### src/rtl/imm_pkg.sv
// Shared encodings for the immediate generator: format selects, RV opcodes,
// funct3 values that pick shift/CSR-immediate variants, and the opcode decoder.
package imm_pkg;

  typedef enum logic [2:0] {
    IMM_I   = 3'b000,
    IMM_S   = 3'b001,
    IMM_B   = 3'b010,
    IMM_U   = 3'b011,
    IMM_J   = 3'b100,
    IMM_Z   = 3'b101,
    IMM_SH  = 3'b110,
    IMM_RSV = 3'b111
  } imm_sel_e;

  localparam logic [6:0] OP_IMM    = 7'b0010011;
  localparam logic [6:0] OP_LOAD   = 7'b0000011;
  localparam logic [6:0] OP_JALR   = 7'b1100111;
  localparam logic [6:0] OP_IMM32  = 7'b0011011;
  localparam logic [6:0] OP_STORE  = 7'b0100011;
  localparam logic [6:0] OP_BRANCH = 7'b1100011;
  localparam logic [6:0] OP_LUI    = 7'b0110111;
  localparam logic [6:0] OP_AUIPC  = 7'b0010111;
  localparam logic [6:0] OP_JAL    = 7'b1101111;
  localparam logic [6:0] OP_SYSTEM = 7'b1110011;

  localparam logic [2:0] F3_SLL    = 3'b001;
  localparam logic [2:0] F3_SRX    = 3'b101;
  localparam logic [2:0] F3_CSRRWI = 3'b101;
  localparam logic [2:0] F3_CSRRSI = 3'b110;
  localparam logic [2:0] F3_CSRRCI = 3'b111;

  // Unknown opcodes map to IMM_RSV so the extractor flags them illegal.
  function automatic imm_sel_e decode_fmt(input logic [6:0] op, input logic [2:0] f3,
                                          input logic rv64);
    logic     is_sh;
    imm_sel_e fmt;
    is_sh = (f3 == F3_SLL) || (f3 == F3_SRX);
    fmt   = IMM_RSV;
    case (op)
      OP_IMM:           fmt = is_sh ? IMM_SH : IMM_I;
      OP_LOAD, OP_JALR: fmt = IMM_I;
      OP_IMM32:         fmt = rv64 ? (is_sh ? IMM_SH : IMM_I) : IMM_RSV;
      OP_STORE:         fmt = IMM_S;
      OP_BRANCH:        fmt = IMM_B;
      OP_LUI, OP_AUIPC: fmt = IMM_U;
      OP_JAL:           fmt = IMM_J;
      OP_SYSTEM:        fmt = ((f3 == F3_CSRRWI) || (f3 == F3_CSRRSI) || (f3 == F3_CSRRCI))
                              ? IMM_Z : IMM_I;
      default:          fmt = IMM_RSV;
    endcase
    return fmt;
  endfunction

endpackage

### src/rtl/imm_gen_pipe_if.sv
// Handshake bundle between the decode front-end, the immediate generator and its consumer.
interface imm_gen_pipe_if #(
  parameter int XLEN  = 32,
  parameter int CNT_W = 16
);
  import imm_pkg::*;

  logic             in_valid;
  logic             in_ready;
  logic [31:0]      Instr;
  imm_sel_e         ImmSel;
  logic             out_valid;
  logic             out_ready;
  logic [XLEN-1:0]  ExtImm;
  imm_sel_e         ImmFmt;
  logic             ImmIllegal;
  logic [CNT_W-1:0] IllegalCnt;

  modport master (
    output in_valid, Instr, ImmSel, out_ready,
    input  in_ready, out_valid, ExtImm, ImmFmt, ImmIllegal, IllegalCnt
  );

  modport slave (
    input  in_valid, Instr, ImmSel, out_ready,
    output in_ready, out_valid, ExtImm, ImmFmt, ImmIllegal, IllegalCnt
  );
endinterface

### src/rtl/imm_fmt_extract.sv
// Combinational immediate extraction for one RV format, sized to XLEN.
// Opcode bits [6:0] never contribute to an immediate, so only [31:7] is taken.
module imm_fmt_extract
  import imm_pkg::*;
#(
  parameter int XLEN = 32
) (
  input  logic [31:7]     instr_i,
  input  imm_sel_e        fmt_i,
  output logic [XLEN-1:0] imm_o,
  output logic            illegal_o
);

  logic signed [11:0] imm_i12;
  logic signed [11:0] imm_s12;
  logic signed [12:0] imm_b13;
  logic signed [31:0] imm_u32;
  logic signed [20:0] imm_j21;

  always_comb begin
    imm_i12   = instr_i[31:20];
    imm_s12   = {instr_i[31:25], instr_i[11:7]};
    imm_b13   = {instr_i[31], instr_i[7], instr_i[30:25], instr_i[11:8], 1'b0};
    imm_u32   = {instr_i[31:12], 12'b0};
    imm_j21   = {instr_i[31], instr_i[19:12], instr_i[20], instr_i[30:21], 1'b0};
    imm_o     = '0;
    illegal_o = 1'b0;
    // Signed size casts sign-extend to XLEN; Z and SH are unsigned and zero-extend.
    case (fmt_i)
      IMM_I:   imm_o = XLEN'(imm_i12);
      IMM_S:   imm_o = XLEN'(imm_s12);
      IMM_B:   imm_o = XLEN'(imm_b13);
      IMM_U:   imm_o = XLEN'(imm_u32);
      IMM_J:   imm_o = XLEN'(imm_j21);
      IMM_Z:   imm_o = XLEN'(instr_i[19:15]);
      IMM_SH:  imm_o = (XLEN == 64) ? XLEN'(instr_i[25:20]) : XLEN'(instr_i[24:20]);
      default: illegal_o = 1'b1;
    endcase
  end

endmodule

### src/rtl/imm_gen_pipe.sv
// Registered immediate generator: output register plus one skid entry, FIFO ordered,
// with a saturating count of illegal results handed to the consumer.
module imm_gen_pipe
  import imm_pkg::*;
#(
  parameter int XLEN        = 32,
  parameter bit AUTO_DECODE = 1'b0,
  parameter int CNT_W       = 16
) (
  input  logic           clk,
  input  logic           rst_n,
  input  logic           flush,
  imm_gen_pipe_if.slave  bus
);

  typedef struct packed {
    logic [XLEN-1:0] imm;
    imm_sel_e        fmt;
    logic            illegal;
  } entry_t;

  imm_sel_e        fmt_sel;
  logic [XLEN-1:0] in_imm;
  logic            in_ill;
  entry_t          in_ent;

  entry_t          out_q, out_d, skid_q, skid_d;
  logic            out_vld_q, out_vld_d, skid_vld_q, skid_vld_d;
  logic            rdy_q, rdy_d;
  logic [CNT_W-1:0] cnt_q, cnt_d;
  logic            push, pop;

  assign fmt_sel = AUTO_DECODE ? decode_fmt(bus.Instr[6:0], bus.Instr[14:12], XLEN == 64)
                               : bus.ImmSel;

  imm_fmt_extract #(.XLEN(XLEN)) u_extract (
    .instr_i   (bus.Instr[31:7]),
    .fmt_i     (fmt_sel),
    .imm_o     (in_imm),
    .illegal_o (in_ill)
  );

  assign in_ent = '{imm: in_imm, fmt: fmt_sel, illegal: in_ill};
  assign push   = bus.in_valid && rdy_q;
  assign pop    = out_vld_q && bus.out_ready;

  always_comb begin
    out_d      = out_q;
    out_vld_d  = out_vld_q;
    skid_d     = skid_q;
    skid_vld_d = skid_vld_q;
    cnt_d      = cnt_q;
    if (flush) begin
      out_vld_d  = 1'b0;
      skid_vld_d = 1'b0;
    end else begin
      if (pop && out_q.illegal && (cnt_q != '1)) cnt_d = cnt_q + CNT_W'(1);
      // Output slot frees up: refill from skid first to keep FIFO order.
      if (pop || !out_vld_q) begin
        if (skid_vld_q) begin
          out_d      = skid_q;
          out_vld_d  = 1'b1;
          skid_vld_d = push;
          if (push) skid_d = in_ent;
        end else begin
          out_vld_d = push;
          if (push) out_d = in_ent;
        end
      end else if (push) begin
        skid_d     = in_ent;
        skid_vld_d = 1'b1;
      end
    end
    rdy_d = !skid_vld_d;
  end

  always_ff @(posedge clk or negedge rst_n) begin
    if (!rst_n) begin
      out_q      <= '0;
      skid_q     <= '0;
      out_vld_q  <= 1'b0;
      skid_vld_q <= 1'b0;
      rdy_q      <= 1'b0;
      cnt_q      <= '0;
    end else begin
      out_q      <= out_d;
      skid_q     <= skid_d;
      out_vld_q  <= out_vld_d;
      skid_vld_q <= skid_vld_d;
      rdy_q      <= rdy_d;
      cnt_q      <= cnt_d;
    end
  end

  assign bus.in_ready   = rdy_q;
  assign bus.out_valid  = out_vld_q;
  assign bus.ExtImm     = out_q.imm;
  assign bus.ImmFmt     = out_q.fmt;
  assign bus.ImmIllegal = out_q.illegal;
  assign bus.IllegalCnt = cnt_q;

endmodule
### src/flat_wrapper.sv
// flat-port wrapper written by rule: the top's interface ports become plain ports
module imm_gen_pipe_flat import imm_pkg::*;
#(
  parameter int XLEN        = 32,
  parameter bit AUTO_DECODE = 1'b0,
  parameter int CNT_W       = 16
)
  (clk, rst_n, flush, bus_in_valid, bus_Instr, bus_ImmSel, bus_out_ready, bus_in_ready, bus_out_valid, bus_ExtImm, bus_ImmFmt, bus_ImmIllegal, bus_IllegalCnt);
  imm_gen_pipe_if #(.XLEN(XLEN), .CNT_W(CNT_W)) bus_i ();
  input  logic clk;
  input  logic rst_n;
  input  logic flush;
  input wire logic [$bits(bus_i.in_valid)-1:0] bus_in_valid;
  input wire logic [$bits(bus_i.Instr)-1:0] bus_Instr;
  input wire logic [$bits(bus_i.ImmSel)-1:0] bus_ImmSel;
  input wire logic [$bits(bus_i.out_ready)-1:0] bus_out_ready;
  output wire logic [$bits(bus_i.in_ready)-1:0] bus_in_ready;
  output wire logic [$bits(bus_i.out_valid)-1:0] bus_out_valid;
  output wire logic [$bits(bus_i.ExtImm)-1:0] bus_ExtImm;
  output wire logic [$bits(bus_i.ImmFmt)-1:0] bus_ImmFmt;
  output wire logic [$bits(bus_i.ImmIllegal)-1:0] bus_ImmIllegal;
  output wire logic [$bits(bus_i.IllegalCnt)-1:0] bus_IllegalCnt;
  assign bus_i.in_valid = bus_in_valid;
  assign bus_i.Instr = bus_Instr;
  assign bus_i.ImmSel = bus_ImmSel;
  assign bus_i.out_ready = bus_out_ready;
  assign bus_in_ready = bus_i.in_ready;
  assign bus_out_valid = bus_i.out_valid;
  assign bus_ExtImm = bus_i.ExtImm;
  assign bus_ImmFmt = bus_i.ImmFmt;
  assign bus_ImmIllegal = bus_i.ImmIllegal;
  assign bus_IllegalCnt = bus_i.IllegalCnt;
  imm_gen_pipe #(.XLEN(XLEN), .AUTO_DECODE(AUTO_DECODE), .CNT_W(CNT_W)) u_core (.clk(clk), .rst_n(rst_n), .flush(flush), .bus(bus_i));
endmodule
### config.mk
export PLATFORM = ihp-sg13g2
export DESIGN_NAME = imm_gen_pipe_flat
export DESIGN_NICKNAME = d
export VERILOG_FILES = /design/src/rtl/imm_pkg.sv /design/src/rtl/imm_gen_pipe_if.sv /design/src/rtl/imm_fmt_extract.sv /design/src/rtl/imm_gen_pipe.sv /design/src/flat_wrapper.sv
export SDC_FILE = /design/constraint.sdc
export NUM_CORES = 1
export LEC_CHECK = 0
export ABC_AREA = 1
export ABC_CLOCK_PERIOD_IN_PS = 3900
export BUFFER_PORTS_ARGS = -buffer_cell sg13g2_buf_2
export CORE_MARGIN = 35
export CORE_UTILIZATION = 45
export CTS_BUF_LIST = sg13g2_buf_4 sg13g2_buf_8
export DETAILED_ROUTE_END_ITERATION = 10
export PLACE_DENSITY_LB_ADDON = 0.08
export SLEW_MARGIN = 15
export SYNTH_ARGS = -nofsm -noshare
export SYNTH_HDL_FRONTEND = slang
export SYNTH_SLANG_ARGS = --single-unit
### constraint.sdc
create_clock -name clk -period 3.9 [get_ports clk]
set_clock_uncertainty 0.15 [all_clocks]
set_input_delay 0.78 -clock clk [delete_from_list [all_inputs] [get_ports clk]]
set_output_delay 0.78 -clock clk [all_outputs]
set_load 0.1 [all_outputs]
After elaboration in Yosys (flattened, before gate mapping):

Cells that the tools add are included.

* register bits: 91
* latch bits: 0
* memory bits (writable): 0
* bits in read-only memories: 0
* bits of input ports: 40
* output and inout port bits: 54
* logic and storage cells: 48
* memories kept: 0

* $add $sub $neg: 1
* multipliers: 0
* div/mod/pow operators: 0
* magnitude comparators: 0
* eq/ne operators: 8
* shift operators: 0
* mux-type cells: 14
* bitwise logic cells: 1
* reductions and logical operators: 14

Operators by type and width (count)
* 32-bit one-hot mux with 7 select lines: 1
* 36-bit two-way mux: 5
* 16-bit by 1-bit adder with 16-bit output, second input constant: 1
* 16-bit inequality test, second input constant: 1
* 3-bit == test, second input constant: 3
* 1-bit two-way mux: 8
* 7-bit OR reduction: 1
* 3-bit by 2-bit == test with 1-bit output, second input constant: 2
* 1-bit logical AND: 4
* 2-bit AND reduction: 2
* 2-bit nonzero test: 2
* 3-bit by 1-bit == test with 1-bit output, second input constant: 1
* 3-bit zero test: 1
* 3-bit AND reduction: 1
* 1-bit zero test: 2
* 2-bit by 1-bit inequality test with 1-bit output, second input constant: 1
* 1-bit logical OR: 1
* 1-bit NOT: 1

Logic depth before layout (Yosys ltp):

* depth in word-level cells: 6
* gate-level depth with buffers: 11
* gate-level depth less buffers: 10

By module:

From an unflattened synthesis, not the netlist that was laid out.

* cell total of the unflattened synthesis: 542
* area, all modules: 8495.0 um^2

By module, submodules not included
* imm_gen_pipe: instances 1, cells an instance 439, area an instance 7664.0 um^2, sequential area each 4458.0 um^2
* imm_fmt_extract: instances 1, cells an instance 103, area an instance 831.0 um^2, sequential area each 0.0 um^2

Least setup slack after synthesis:

OpenSTA, ideal clock, no wires.

* path kind: reg-to-reg
* start point: register u_core.cnt_q[0], in the netlist u_core.bus.IllegalCnt[0]
* end point: register u_core.cnt_q[2], in the netlist u_core.bus.IllegalCnt[2]
* library setup time: 127 ps
* data arrival time: 1786 ps
* required time: 3623 ps
* slack: 1837 ps
* cell stages (with the launch flop): 12
* buffers on the path: 1
* clock period less this slack: 2063 ps
* cell sequence: dfrbpq_1 > nand2_2 > nor3_2 > nand4_1 > nor3_2 > nand3_1 > nor3_2 > nand2_2 > nand2_2 > buf_8 > nand2_1 > o21ai_1

* cells in the longest elaborated chain, start to end: 3
* elaborated cells between the ends (all ways): 4
* classes of those cells: add/sub (1); eq/ne (1); reduce/logical (2)

Ends and longest elaborated chain
* start: declaration: RTL line imm_gen_pipe.sv:30 `logic [CNT_W-1:0] cnt_q, cnt_d;`
* start signal: assignment: RTL line imm_gen_pipe.sv:91 `cnt_q <= cnt_d;`
* parallel branches: the longest is 3 deep, another holds 16-bit by 1-bit adder with 16-bit output

Parallel ways; which one is timed is not known.
A chain may end at the register's enable or synchronous reset.

Worst setup path in the final report:

* start point: register u_core.cnt_q[0], in the netlist u_core.bus.IllegalCnt[0]
* end point: register u_core.cnt_q[8], in the netlist u_core.bus.IllegalCnt[8]

Same word-level chain as after synthesis.

==> metrics.txt <==
# TYPE chip_impl_metric gauge
chip_impl_metric{name="max-cap-violations",unit=""} 0
chip_impl_metric{name="nNetsFinal",unit=""} 637
chip_impl_metric{name="drive_above_1_share",unit="%"} 18.50
chip_impl_metric{name="cts_hold_repair.buffers",unit=""} 0
chip_impl_metric{name="final_antenna_net_count",unit=""} 0
chip_impl_metric{name="clockBufferDepth",unit=""} 2
chip_impl_metric{name="ys_warn_count",unit=""} 1
chip_impl_metric{name="fin_setup_tns",unit="ns"} 0
chip_impl_metric{name="grt_antenna_before_repair",unit=""} 0
chip_impl_metric{name="timing.final.hold_violations",unit=""} 0
chip_impl_info{name="rsz0062_at_grt",value="no"} 1
chip_impl_metric{name="route.vias.total",unit=""} 3611
chip_impl_metric{name="number_of_buffers_added_by_the_clock_tree_synthesis_step",unit=""} 17
chip_impl_metric{name="slew_headroom",unit="%"} 83.66
chip_impl_metric{name="power",unit="mW"} 2.658
chip_impl_metric{name="layout_setup_ws",unit="ns"} 1.776
chip_impl_metric{name="grt_pass1_wl",unit="µm"} 26220
chip_impl_metric{name="place_ws",unit="ns"} 1.603
chip_impl_metric{name="avgSynthCellArea",unit="µm²"} 16.64
chip_impl_metric{name="die_h",unit="µm"} 202.5
chip_impl_metric{name="num_rows",unit=""} 34
chip_impl_metric{name="dp_hpwl",unit="µm"} 13450
chip_impl_metric{name="buffer_count_from_post_cts_setup_fixing",unit=""} 0
chip_impl_metric{name="cellPowerDensity",unit="nW/µm²"} 288.8
chip_impl_info{name="critical_path.endpoint_type",value="flip-flop"} 1
chip_impl_info{name="cts_root_buffer",value="buf_4"} 1
chip_impl_info{name="startpoint_class",value="flip-flop"} 1
chip_impl_metric{name="area_growth",unit="%"} 16.46
chip_impl_metric{name="clock_sink_count",unit=""} 91
chip_impl_metric{name="floorplan.io_pins",unit=""} 94
chip_impl_metric{name="largest_fanout_of_any_net_on_the_critical_path",unit=""} 7
chip_impl_metric{name="grt_start_max_net_pins",unit=""} 17
chip_impl_metric{name="die_x",unit="µm"} 202.5
chip_impl_metric{name="avgViaCountPerCell",unit=""} 6.018
chip_impl_metric{name="worstRegToRegCells",unit=""} 11
chip_impl_metric{name="fmax",unit="MHz"} 470.8
chip_impl_info{name="timing.setup.critical_path_class",value="flip-flop to flip-flop"} 1
chip_impl_metric{name="gp_congestion",unit=""} 0.5322
chip_impl_metric{name="number_of_cells_on_the_worst_hold_path",unit=""} 2
chip_impl_metric{name="synth_seq_area_share",unit="%"} 56.41
chip_impl_info{name="failed_checks",value="max-fanout violations"} 1
chip_impl_metric{name="detail_route.iter0.violations",unit=""} 114
chip_impl_metric{name="yosys_register_bits",unit=""} 91
chip_impl_metric{name="numPortBuffers",unit=""} 86
chip_impl_metric{name="arr_time_crit_path",unit="ns"} 2.17
chip_impl_metric{name="finalCriticalPeriod",unit="ns"} 2.124
chip_impl_metric{name="num_antenna_cells",unit=""} 0
chip_impl_metric{name="worst_pin_slew",unit="ns"} 0.4098
chip_impl_metric{name="min_period_over_period",unit="%"} 54.46
chip_impl_metric{name="number_of_iterations_in_the_first_detailed_routing_pass",unit=""} 4
chip_impl_info{name="cts_tree",value="built"} 1
chip_impl_metric{name="synthesis.instances",unit=""} 475
chip_impl_info{name="run_status",value="finished, violations left"} 1
chip_impl_metric{name="cts-htree-levels",unit=""} 4
chip_impl_metric{name="cts_repair_resize_count",unit=""} 0
chip_impl_metric{name="synth_area",unit="µm²"} 7904
chip_impl_metric{name="first_global_vias",unit=""} 3891
chip_impl_metric{name="floorplan.core_area",unit="µm²"} 17030
chip_impl_metric{name="initial_utilization",unit="%"} 46.42
chip_impl_metric{name="cellLeakagePower",unit="nW"} 534.3
chip_impl_metric{name="drv_slew",unit=""} 0
chip_impl_metric{name="fin_worst_hold_slack",unit="ns"} 0.1429
chip_impl_metric{name="vdd_ir_drop_max",unit="mV"} 4.618
chip_impl_metric{name="routed_wirelength",unit="µm"} 17040
chip_impl_metric{name="yosysUniqueCellTypes",unit=""} 23
chip_impl_metric{name="die_area",unit="µm²"} 41020
chip_impl_metric{name="gr-total-overflow",unit=""} 0
chip_impl_metric{name="num_tapcells",unit=""} 0
chip_impl_metric{name="syn-num-nets",unit=""} 515
chip_impl_metric{name="clk_slew_on_worst_s_h_paths",unit="ns"} 0.04
chip_impl_metric{name="pins_over_their_fanout_limit",unit=""} 1
chip_impl_metric{name="worstSkewPairLatency",unit="ns"} 0.33
chip_impl_metric{name="critPathRequiredTime",unit="ns"} 3.95
chip_impl_metric{name="drt_drc_violations_left",unit=""} 0
chip_impl_metric{name="routed_wire_length_per_instance",unit="µm"} 28.40
chip_impl_info{name="timing.hold.worst.class",value="flip-flop to flip-flop"} 1
chip_impl_metric{name="setup_viol",unit=""} 0
chip_impl_metric{name="grt_use_total",unit="%"} 5.524
==> power by group <==
| group | internal, mW | switching [mW] |
|---|---|---|
| Combinational | 0.143 | 0.408 |
| Sequential | 1.50 | 0.0611 |
| Clock | 0.313 | 0.236 |
==> layer usage <==
layer   track usage [%]  routed length, µm  vias to the layer above
Metal5                0                 24                        -
Metal4                0                159                        2
Metal3            9.581               8259                       29
Metal2            12.82               8597                     1684
Metal1                -                  -                     1896
==> placed cells by master (no fill, tap or decap) <==
cell type	instances
a21o_1	3
a21oi_1	48
a221oi_1	1
a22oi_1	33
and3_1	2
buf_1	43
buf_2	87
buf_4	1
buf_8	16
dfrbpq_1	91
inv_1	81
inv_2	1
mux2_1	28
nand2_1	56
nand2_2	3
nand2b_1	4
nand3_1	16
nand4_1	3
nor2_1	20
nor2b_1	6
nor3_1	4
nor3_2	3
o21ai_1	44
xnor2_1	6
==> cell families (layout without fill, tap and decap cells) <==
logic type / Yosys count / in the layout / share of synthesized area [%]
mux: 28 / 28 / 6.429
compound gates: 129 / 129 / 15.76
flops: 91 / 91 / 56.41
xor+xnor: 6 / 6 / 1.102
buf+inv: 104 / 229 / 8.105
simple gates: 117 / 117 / 12.19
==> path summary, 6_finish.rpt <==
path                                                       from                                   end  slack (ns)
min in group asynchronous                                 rst_n     u_core.bus.ExtImm[14]$_DFFE_PN0P_        0.54
hold reg to reg               u_core.bus.ExtImm[31]$_DFFE_PN0P_     u_core.bus.ExtImm[31]$_DFFE_PN0P_        0.14
max in group asynchronous                                 rst_n         u_core.skid_q[31]$_DFFE_PN0P_        2.17
hold / removal                u_core.bus.ExtImm[31]$_DFFE_PN0P_     u_core.bus.ExtImm[31]$_DFFE_PN0P_        0.14
setup reg to reg           u_core.bus.IllegalCnt[0]$_DFFE_PN0P_  u_core.bus.IllegalCnt[8]$_DFFE_PN0P_        1.78
setup / recovery           u_core.bus.IllegalCnt[0]$_DFFE_PN0P_  u_core.bus.IllegalCnt[8]$_DFFE_PN0P_        1.78
==> critical path: stages (launching register included) <==
cell      delay, ns
dfrbpq_1       0.22
nand2_2        0.09
nor3_2         0.11
nand4_1        0.25
nor3_2         0.21
nand3_1        0.27
nor3_2         0.20
nand2_2        0.10
nand2_2        0.08
buf_1          0.17
nand2_1        0.08
o21ai_1        0.06
==> cell usage after synthesis <==
library cell / instances / area, µm²
inv_2: 1 / 7.258
xnor2_1: 6 / 87.09
mux2_1: 28 / 508.0
buf_1: 25 / 181.4
inv_1: 76 / 413.7
o21ai_1: 44 / 399.2
nand3_1: 16 / 145.2
nand2_1: 56 / 406.4
nor3_1: 4 / 36.29
nor2b_1: 6 / 54.43
a21o_1: 3 / 38.10
nor2_1: 20 / 145.2
buf_8: 1 / 23.59
nand4_1: 3 / 32.66
buf_4: 1 / 14.52
a22oi_1: 33 / 358.0
nor3_2: 3 / 48.99
a221oi_1: 1 / 14.52
dfrbpq_1: 91 / 4458
and3_1: 2 / 25.40
a21oi_1: 48 / 435.5
nand2_2: 3 / 32.66
nand2b_1: 4 / 36.29
==> stage by stage <==
stage,cell area (µm²),utilization [%],instances
after floorplan,7904,-,475
after global placement,8785,51.60,578
after detailed placement,8785,51.60,578
after CTS,9204,54.06,600
after global routing,9204,54.06,600
final,9204,54.06,600
==> state kept, by name (all words and copies together), names as in the netlist <==
| register | flops |
|---|---|
| u_core.bus.ImmIllegal | 1 |
| u_core.bus.ExtImm | 32 |
| u_core.skid_vld_q | 1 |
| u_core.bus.IllegalCnt | 16 |
| u_core.skid_q | 36 |
| u_core.bus.ImmFmt | 3 |
| u_core.bus.in_ready | 1 |
| u_core.bus.out_valid | 1 |
==> layout make-up <==
cell class                      count  area, µm²
Clock inverter                      5      27.22
Timing Repair Buffer              130       1101
Multi-Input combinational cell    280       2805
Clock buffer                       17      391.9
Inverter                           77      420.9
Fill cell                         973       7822
Sequential cell                    91       4458
Note: power is estimated with default switching activity, not from simulation.
